--- config.mk ---
export PLATFORM = asap7
export DESIGN_NAME = store_drain_unit
export DESIGN_NICKNAME = d
export VERILOG_FILES = /design/src/rtl/store_drain_unit.sv
export SDC_FILE = /design/constraint.sdc
export NUM_CORES = 1
export LEC_CHECK = 0
export BUFFER_PORTS_ARGS = -buffer_cell BUFx3_ASAP7_75t_R
export CAP_MARGIN = 20
export CORE_AREA = 1.5 1.5 34.1 27.8
export CORNER = BC
export DETAILED_ROUTE_END_ITERATION = 6
export DIE_AREA = 0 0 35.6 29.3
export GPL_ROUTABILITY_DRIVEN = 1
export PLACE_DENSITY_LB_ADDON = 0.15
export REMOVE_ABC_BUFFERS = 1
export SYNTH_ARGS = -nofsm -noshare
export SYNTH_HDL_FRONTEND = slang
export SYNTH_SLANG_ARGS = --single-unit
--- constraint.sdc ---
# times in ps, capacitances in fF
create_clock -name clock -period 1440 [get_ports clock]
set_clock_uncertainty 10 [all_clocks]
set_input_delay 360 -clock clock [delete_from_list [all_inputs] [get_ports clock]]
set_output_delay 360 -clock clock [all_outputs]
set_load 2 [all_outputs]
--- src/rtl/store_drain_unit.sv ---
// store_drain_unit: post-retirement store buffer between the store queue and
// the D-cache write port. Small circular FIFO, head drained with a
// valid/accept/miss handshake and fixed retry backoff, plus per-byte
// store-to-load forwarding from entries not yet written.
// Optional build macro: STORE_DRAIN_COALESCE_EN (merge a store into the
// youngest entry when the word address matches).
module store_drain_unit #(
  parameter int DEPTH      = 4,
  parameter int RETRY_WAIT = 3
) (
  input  logic                   clock,
  input  logic                   reset,
  input  logic                   in_valid,
  output logic                   in_ready,
  input  logic [31:0]            in_addr,
  input  logic [31:0]            in_data,
  input  logic [3:0]             in_byte_mask,
  output logic                   dc_req_valid,
  output logic [31:0]            dc_req_addr,
  output logic [31:0]            dc_req_data,
  output logic [3:0]             dc_req_byte_mask,
  input  logic                   dc_req_accepted,
  input  logic                   dc_req_miss,
  input  logic [31:0]            ld_addr,
  output logic [31:0]            fwd_data,
  output logic [3:0]             fwd_mask,
  output logic [$clog2(DEPTH):0] count,
  output logic                   empty
);
  localparam int AW = $clog2(DEPTH);
  localparam int BW = $clog2(RETRY_WAIT + 1);

  localparam logic [1:0] S_IDLE    = 2'd0;
  localparam logic [1:0] S_ISSUE   = 2'd1;
  localparam logic [1:0] S_BACKOFF = 2'd2;

  typedef struct packed {
    logic [29:0] waddr;
    logic [31:0] data;
    logic [3:0]  mask;
  } entry_t;

  entry_t        mem [DEPTH];
  logic [AW:0]   head, tail;
  logic [AW-1:0] head_idx, tail_idx, last_idx;
  logic [1:0]    state;
  logic [BW-1:0] backoff;
  logic          full, can_merge, enq, alloc, merge, deq;
  entry_t        head_e;
  logic          unused_addr_bits;

  assign unused_addr_bits = ^{in_addr[1:0], ld_addr[1:0]};

  assign head_idx = head[AW-1:0];
  assign tail_idx = tail[AW-1:0];
  assign last_idx = tail_idx - AW'(1);
  assign count    = tail - head;
  assign empty    = (head == tail);
  assign full     = (head_idx == tail_idx) && (head[AW] != tail[AW]);

`ifdef STORE_DRAIN_COALESCE_EN
  // The head may not be modified once it is being presented to the cache.
  assign can_merge = !empty && (mem[last_idx].waddr == in_addr[31:2]) &&
                     !((count == (AW+1)'(1)) && (state != S_IDLE));
  assign in_ready  = !full || can_merge;
`else
  assign can_merge = 1'b0;
  assign in_ready  = !full;
`endif

  assign enq   = in_valid && in_ready;
  assign merge = enq && can_merge;
  assign alloc = enq && !can_merge;
  assign deq   = dc_req_valid && dc_req_accepted;

  // Entry storage: allocate at tail or merge bytes into the youngest entry.
  always_ff @(posedge clock) begin
    if (alloc) begin
      mem[tail_idx] <= '{waddr: in_addr[31:2], data: in_data, mask: in_byte_mask};
    end else if (merge) begin
      for (int b = 0; b < 4; b++)
        if (in_byte_mask[b]) mem[last_idx].data[8*b +: 8] <= in_data[8*b +: 8];
      mem[last_idx].mask <= mem[last_idx].mask | in_byte_mask;
    end
  end

  // Head/tail pointers with wrap bit in the MSB.
  always_ff @(posedge clock) begin
    if (reset) begin
      head <= '0;
      tail <= '0;
    end else begin
      if (alloc) tail <= tail + (AW+1)'(1);
      if (deq)   head <= head + (AW+1)'(1);
    end
  end

  // Drain FSM: present head, back off for RETRY_WAIT idle cycles on a miss.
  always_ff @(posedge clock) begin
    if (reset) begin
      state   <= S_IDLE;
      backoff <= '0;
    end else begin
      case (state)
        S_IDLE: if (!empty) state <= S_ISSUE;
        S_ISSUE: begin
          if (dc_req_accepted) begin
            if ((count == (AW+1)'(1)) && !enq) state <= S_IDLE;
          end else if (dc_req_miss) begin
            state   <= S_BACKOFF;
            backoff <= BW'(RETRY_WAIT);
          end
        end
        S_BACKOFF: begin
          backoff <= backoff - BW'(1);
          if (backoff == BW'(1)) state <= S_ISSUE;
        end
        default: state <= S_IDLE;
      endcase
    end
  end

  assign head_e           = mem[head_idx];
  assign dc_req_valid     = (state == S_ISSUE);
  assign dc_req_addr      = dc_req_valid ? {head_e.waddr, 2'b00} : '0;
  assign dc_req_data      = dc_req_valid ? head_e.data : '0;
  assign dc_req_byte_mask = dc_req_valid ? head_e.mask : '0;

  // Forwarding: walk oldest to youngest so younger matches overwrite older.
  always_comb begin
    fwd_data = '0;
    fwd_mask = '0;
    for (int i = 0; i < DEPTH; i++) begin
      if (((AW+1)'(i) < count) &&
          (mem[head_idx + AW'(i)].waddr == ld_addr[31:2])) begin
        for (int b = 0; b < 4; b++) begin
          if (mem[head_idx + AW'(i)].mask[b]) begin
            fwd_data[8*b +: 8] = mem[head_idx + AW'(i)].data[8*b +: 8];
            fwd_mask[b]        = 1'b1;
          end
        end
      end
    end
  end

endmodule

Yosys cells after proc, flatten, opt, wreduce, memory -nomap -nowiden:

Memories as Yosys holds them, arrays and structs flattened. A register that Yosys moved wholly into a read port is not among the register bits.
Index checks and enable logic that the tools add are counted.

* memories: 1
* bits of input ports: 105
* word-level logic and storage cells: 103
* bits in writable memories: 264
* bits in registers: 10
* output and inout port bits: 110

* equality and inequality tests: 17
* multiplexer cells: 56
* reduce and logical (&&, ||, !) cells: 14
* $lt $le $gt $ge: 4
* add/subtract/negate cells: 7

Memory list
* mem: words 4, bits a word 66, rd ports 4, clocked after Yosys merged registers in 1, write ports 1, line 43 `entry_t mem [DEPTH];`

Operator list (number)
* $mux 32: 6
* $mux 8: 16
* $eq 30x30->1: 4
* $mux 4: 5
* $mux 1: 18
* $mux 2: 9
* $logic_and 1x1->1: 8
* $add 3x1->3 const B: 2
* $lt 1x3->1 const A: 2
* $lt 2x3->1 const A: 2
* $ne 2x2->1 const B: 3
* $pmux 2 s3: 1
* $add 2x2->2 const B: 2
* $eq 2x1->1 const B: 2
* $pmux 2 s2: 1
* $reduce_and 4->1: 1
* $eq 3x1->1 const B: 1
* $eq 3x3->1: 1
* $ne 3x1->1 const B: 1
* $ne 3x2->1 const B: 1
* $reduce_and 3->1: 1
* $sub 3x3->3: 1
* $add 2x1->2 const B: 1
* $eq 2x2->1: 1
* other kinds (7): 8

Longest topological paths before layout:

Gate-level depths: netlist of the first run.

* depth in word-level cells: 10
* mapped depth: 18
* depth with buffers taken out: 11

Worst setup path after synthesis of the first run:

OpenSTA, ideal clock, no wires.

* kind: in2out
* from: input ld_addr[5]
* to: output fwd_data[10]
* stages: 12
* slack: 469.6 ps
* arrival: 600.4 ps
* path buffers: 3
* data required time: 1070.0 ps
* cell sequence: BUFx2 -> NOR2x1 -> OA211x2 -> AO21x1 -> OR3x1 -> OR5x1 -> OR4x1 -> BUFx6f -> BUFx3 -> OR4x1 -> OA211x2 -> OAI21x1

* longest elaborated chain between the ends: 9
* elaborated cells on any way between the ends: 15
* classes of those cells: eq/ne (4); mux (7); reduce/logical (4)

Ends and longest elaborated chain
* start: declaration: line 24 `input logic [31:0] ld_addr,`
* $eq 30x30->1: line 135 `(mem[head_idx + AW'(i)].waddr == ld_addr[31:2])) begin`
* $logic_and 1x1->1: line 134 `if (((AW+1)'(i) < count) &&`
* $mux 32: line 134
* $mux 8: line 137 `if (mem[head_idx + AW'(i)].mask[b]) begin`
* $mux 32: line 134
* $mux 8: line 137
* $mux 32: line 134
* $mux 8: line 137
* $mux 32 *: line 134
* end: declaration: line 25 `output logic [31:0] fwd_data,`

Every way passes the cells marked *; elsewhere a longest branch is shown, timed or not.

Worst setup path in the final report of the first run:

* from: input ld_addr[25]
* to: output fwd_data[8]

Same word-level chain as after synthesis.

==> reports/results.ini, run 1 <==
[run_status]
status=finished clean

[grt]
grtUsageTotal=0.109
grt_busiest_layer=M2
use_m3=0.211
use_m4=0.0243
grt_max_degree=154
grt-ovfl-total=0
grt_pass1_wl_um=14400
grt_pass1_vias=24800
grt_util_m2=0.273

[finish]
drive_gt1_frac=0.348
fillers=4347
fin_nets=3269
antenna_cells=0
area_delta_synth_final_pct=3.60

[logic_synthesis]
synth_area_leaders=DFFHQNx1 23%, AO21x1 13%, OA211x2 9.9%, NOR2x1 8.9%, NAND2x1 7.3%
ys_seq_area_frac=0.227
synth_area_um2=354
synthArstFlopShare=0
ys_ff_latch=276
netlist_instances=3181
ys.flop_type=DFFHQNx1
synth_area_leader_cell=DFFHQNx1
yosys.cell_types.count=54
syn_avg_cell_area_um2=0.111
ys_warn_count=1
yosysTopAreaCellShare=0.227

[routing]
wl_m2_um=4140
drtAntennaViolNets=0
drt-total-wl_um=9970
vias_per_cell=8.43
drc=0
m3RoutedLength_um=4550
firstDrtPassIters=4
wl_per_cell_um=2.92
wl_m4_um=984
vias=28800
drtIter0Drc=719

[die]
coreArea_um2=844
die_w_um=35.6
start_util=0.420
ioPinCount=215
die_h_um=29.3
dieArea_mm2=0.00104
row_count=96

[power_and_ir_drop]
p_seq_frac=0.323
total_power_uw=2000
p_int_uw=1240
combPwrFrac=0.545
ir_drop_uv=1640
pwr-share-clk=0.132
power.leakage_uw=0.242
power_switching_uw=757
power_density_mw_per_mm2=5440
switching_share=0.379

[placement]
post-dp-hpwl_um=6580
io_buffers=208
gp_congestion=0.577

[clocking]
clock_sinks=276
clkLatencyLatePin_ps=73
htree_levels=1
cts.reportedPaths.clkPinSlew_ps=16
cts_setup_buffers=0
cts_tree=done
clock_path_buffers=3
cts_root_buffer=BUFx8
post_cts.resized_instances=0
cts-hold-fix-buffers=0
cts_buffers=18

[sta]
finalHoldViolCount=0
clock.fmax_ghz=0.941
maxSlewHeadroom=0.0716
rsz0062_at_grt=false
whs_ps=37.4
finalMaxSlewViolations=0
finalCritPeriodShare=0.738
finalSetupViolCount=0
period_minus_slack_ps=1063
tightestPinTransition_ps=297
fin_tns_setup_ps=0

[setup_path]
start_kind=primary input
crit_type=primary input to primary output
cp.arrival_ps=693
critPathRequiredTime_ps=1070
path_max_fanout=36
end_kind=primary output

[job]
cap_violations=0

[worst_hold_path]
min_path_type=register to register

-- final cells by class --
cell class	count	area [um^2]	area share
clock inverter	3	0.539	0.00147
tap	241	7.03	0.0191
clock buffer	28	7.57	0.0206
sequential	276	80.6	0.219
tie	2	0.0875	0.000238
multi-input combinational	2380	239	0.652
inverter	256	11.3	0.0308
timing repair buffer	229	20.7	0.0565
-- per-stage QoR --
stage | instance area [um^2] | util | instances | setup WS [ps]
finish | 367 | 0.435 | 3415 | 377
global route | 367 | 0.435 | 3415 | 369
floorplan | 331 | - | 2914 | -788
global placement | 359 | 0.425 | 3383 | 387
detailed placement | 359 | 0.425 | 3383 | 390
CTS | 367 | 0.435 | 3414 | 390
-- synth_stat cells (7+ instances only) --
library cell,instances
AO21x1,535
NOR2x1,361
OA211x2,301
NAND2x1,295
DFFHQNx1,276
INVx1,254
AND2x2,234
BUFx2,198
OA21x2,150
OAI21x1,98
XNOR2x2,66
OR4x1,62
OR3x1,40
AOI21x1,36
BUFx3,28
XOR2x2,26
AND3x1,22
NOR3x1,19
BUFx6f,18
OR4x2,18
AOI211x1,16
AND4x1,14
AO22x1,10
AO32x1,10
BUFx4f,10
OR2x2,9
AO211x2,7
BUFx12f,7
-- worst max-delay path, cell delays in order --
cell and delay (ps):
BUFx3 16, INVx1 18, AND2x2 18, AO22x1 19, OR5x1 17, AOI211x1 16
NAND3x2 68, NOR3x1 62, OA211x2 35, OAI21x1 13, BUFx3 16
-- placed cells by master (no fill, tap or decap), types with 4 or more instances in the layout --
master	count
AO21x1	535
NOR2x1	361
OA211x2	301
NAND2x1	295
DFFHQNx1	272
INVx1	251
AND2x2	232
BUFx3	220
OA21x2	150
OAI21x1	98
XNOR2x2	66
OR4x1	62
OR3x1	40
AOI21x1	36
XOR2x2	26
AND3x1	20
NOR3x1	19
OR4x2	18
BUFx16f	17
AOI211x1	16
AND4x1	14
AO22x1	10
AO32x1	10
OR2x2	9
BUFx6f	8
AO211x2	7
OR5x1	6
AND2x4	6
OAI22x1	5
XNOR2x1	5
BUFx12	5
AND5x1	4
-- layer usage --
metal	share of wire	vias up
M1	-	10900
M2	0.42	16000
M3	0.46	1800
M4	0.099	171
M5	0.029	0
M6	0	0
M7	0	-
-- power by group through the flow --
stage	registers (uW)	clock network, uW	logic [uW]
2_1_floorplan	662	0	1080
3_3_place_gp	653	0	1070
3_5_place_dp	654	0	1080
4_1_cts	645	267	1080
5_1_grt	654	276	1130
6_report	645	265	1090
-- kinds of logic after synthesis --
| kind of cell | count (synthesis) | synth area share |
|---|---|---|
| and+or+nand+nor | 1099 | 0.283 |
| adders and majority gates | 1 | 0.000576 |
| buffers and inverters | 524 | 0.0985 |
| DFF | 276 | 0.227 |
| xor gates and xnor gates | 97 | 0.0441 |
| other | 1 | 0.000123 |
| AOI/OAI and AO/OA | 1183 | 0.347 |
-- worst paths after layout --
kind | start | depth (start not counted) | slack (ps) | end
min reg2reg | backoff[1]$_SDFFE_PP0P_ | 2 | 37 | backoff[1]$_SDFFE_PP0P_
min | backoff[1]$_SDFFE_PP0P_ | 2 | 37 | backoff[1]$_SDFFE_PP0P_
max reg2reg | head[0]$_SDFFE_PP0P_ | 9 | 986 | mem[1][60]$_DFFE_PP_
max | ld_addr[25] | 11 | 377 | fwd_data[8]
-- registers in the layout, summed over array words and instances, names as in the netlist, named ones only --
signal,cells
backoff,2
head,3
mem,264
state,2
tail,3
Power figures use the tool's default switching activity.
==> run 2, diff against run 1 <==
==> constraint.sdc (replaced) <==
# times in ps, capacitances in fF
create_clock -name clock -period 1099 [get_ports clock]
set_clock_uncertainty 10 [all_clocks]
set_input_delay 274.75 -clock clock [delete_from_list [all_inputs] [get_ports clock]]
set_output_delay 274.75 -clock clock [all_outputs]
set_load 2 [all_outputs]
==> reports/results.ini, run 2 (same netlist as run 1, synthesis figures left out) <==
[finish]
drive_gt1_frac=0.350  ; was 0.348
largest_reg_flops=264  ; unchanged
top_register=mem  ; unchanged
fin_nets=3278  ; was 3,269
fin_util=0.436  ; was 0.435
antenna_cells=0  ; unchanged
layout_common_cells=535 x AO21x1, 361 x NOR2x1, 301 x OA211x2, 295 x NAND2x1, 272 x DFFHQNx1  ; unchanged
area_delta_synth_final_pct=3.88  ; was 3.60%
final_common_cell=AO21x1  ; unchanged
reg.largest.list=mem (264), head (3), tail (3)  ; unchanged

[sta]
setup_ws_ps=154  ; was 377 ps
tightestPinTransition_ps=230  ; was 297 ps
maxSlewHeadroom=0.281  ; was 0.0716
rsz0062_at_grt=false  ; unchanged
finalHoldViolCount=0  ; unchanged
clock.fmax_ghz=1.06
period_minus_slack_ps=945
whs_ps=37.4  ; about the same
finalMaxSlewViolations=0  ; unchanged
finalSetupViolCount=0  ; unchanged
finalCritPeriodShare=0.860
fin_tns_setup_ps=0  ; unchanged

[grt]
grtUsageTotal=0.109  ; about the same
grt_max_degree=162  ; was 154
grt_pass1_vias=25200  ; was 24,800
grt-ovfl-total=0  ; unchanged
grt_pass1_wl_um=14500  ; was 14,400 um

[clocking]
cts_root_buffer=BUFx8  ; unchanged
clock_sinks=276  ; unchanged
htree_levels=1  ; unchanged
cts_buffers=18  ; unchanged
cts_setup_buffers=0  ; unchanged
cts-hold-fix-buffers=0  ; unchanged
clkLatencyLatePin_ps=70  ; was 73 ps
cts_tree=done  ; unchanged
clock_path_buffers=3  ; unchanged
cts.reportedPaths.clkPinSlew_ps=13  ; was 16 ps
post_cts.resized_instances=0  ; unchanged

[die]
ioPinCount=215  ; unchanged
die_h_um=29.3  ; unchanged
dieArea_mm2=0.00104  ; unchanged
row_count=96  ; unchanged
start_util=0.420  ; unchanged
coreArea_um2=844  ; unchanged
die_w_um=35.6  ; unchanged

[routing]
wl_per_cell_um=2.91  ; was 2.92 um
wl_m2_um=4120  ; was 4140 um
vias=28700  ; was 28,800
drc=0  ; unchanged
drt-total-wl_um=9960  ; was 9970 um
drtAntennaViolNets=0  ; unchanged
firstDrtPassIters=4  ; unchanged
drtIter0Drc=537  ; was 719
vias_per_cell=8.39  ; was 8.43
wl_m4_um=922  ; was 984 um
m3RoutedLength_um=4570  ; was 4550 um

[run_status]
status=finished clean  ; unchanged

[job]
cap_violations=0  ; unchanged

[power_and_ir_drop]
power_density_mw_per_mm2=7120  ; was 5440 mW/mm^2
power.leakage_uw=0.244  ; was 0.242 uW
total_power_uw=2620  ; was 2000 uW
ir_drop_uv=2320  ; was 1640 uV

[setup_path]
crit_type=register to primary output  ; was primary input to primary output
end_kind=primary output  ; unchanged
start_kind=register  ; was primary input
path_max_fanout=132  ; was 36
critPathRequiredTime_ps=814  ; was 1070 ps
cp.arrival_ps=660  ; was 693 ps

[placement]
post-dp-hpwl_um=6670  ; was 6580 um
io_buffers=208  ; unchanged
gp_congestion=0.585  ; was 0.577
place_ws_ps=193  ; was 390 ps

[worst_hold_path]
min_path_type=register to register  ; unchanged

run 2: report_power, final:
| group | switching, uW | total (uW) | internal [uW] | leakage [uW] |
|---|---|---|---|---|
| logic | 636 | 1420 | 787 | 0.194 |
| registers | 204 | 846 | 642 | 0.0426 |
| clock network | 151 | 353 | 202 | 0.00794 |
run 2: metrics by stage:
stage,cell area [um^2],instances
6_report,368,3425
5_1_grt,368,3425
4_1_cts,368,3424
3_5_place_dp,360,3392
3_3_place_gp,359,3391
2_1_floorplan,331,2914
run 2: critical path, stage by stage, from the launching register on:
cell,delay (ps)
DFFHQNx3,60
BUFx3,34
BUFx6f,48
OA211x2,74
OR3x1,22
AO22x1,18
OR5x1,34
OR4x1,73
BUFx3,45
NOR3x1,29
OA211x2,32
OAI21x1,9
BUFx3,16
run 2: per-layer routing:
layer  GRT usage  part of all wire  up-vias
M1             -                 -    10900
M6             0                 0        0
M3         0.212              0.46     1670
M4        0.0245             0.093      197
M5        0.0226             0.034        0
M2         0.269              0.41    16000
M7             0                 0        -
run 2: layout make-up:
| class | count | area, um^2 |
|---|---|---|
| Multi-Input combinational cell | 2380 | 239 |
| Timing Repair Buffer | 238 | 21.8 |
| Clock buffer | 30 | 7.87 |
| Tap cell | 241 | 7.03 |
| Inverter | 256 | 11.3 |
| Clock inverter | 2 | 0.219 |
| Tie cell | 2 | 0.0875 |
| Sequential cell | 276 | 80.6 |
| Fill cell | 4400 | 476 |
run 2: path summary, 6_finish.rpt:
| path | to | from | slack, ps | cells after the start |
|---|---|---|---|---|
| setup / recovery | fwd_data[5] | head[1]$_SDFFE_PP0P_ | 154 | 12 |
| hold / removal | backoff[1]$_SDFFE_PP0P_ | backoff[1]$_SDFFE_PP0P_ | 37 | 2 |
| setup reg to reg | mem[3][60]$_DFFE_PP_ | head[0]$_SDFFE_PP0P_ | 610 | 9 |
| hold reg to reg | backoff[1]$_SDFFE_PP0P_ | backoff[1]$_SDFFE_PP0P_ | 37 | 2 |
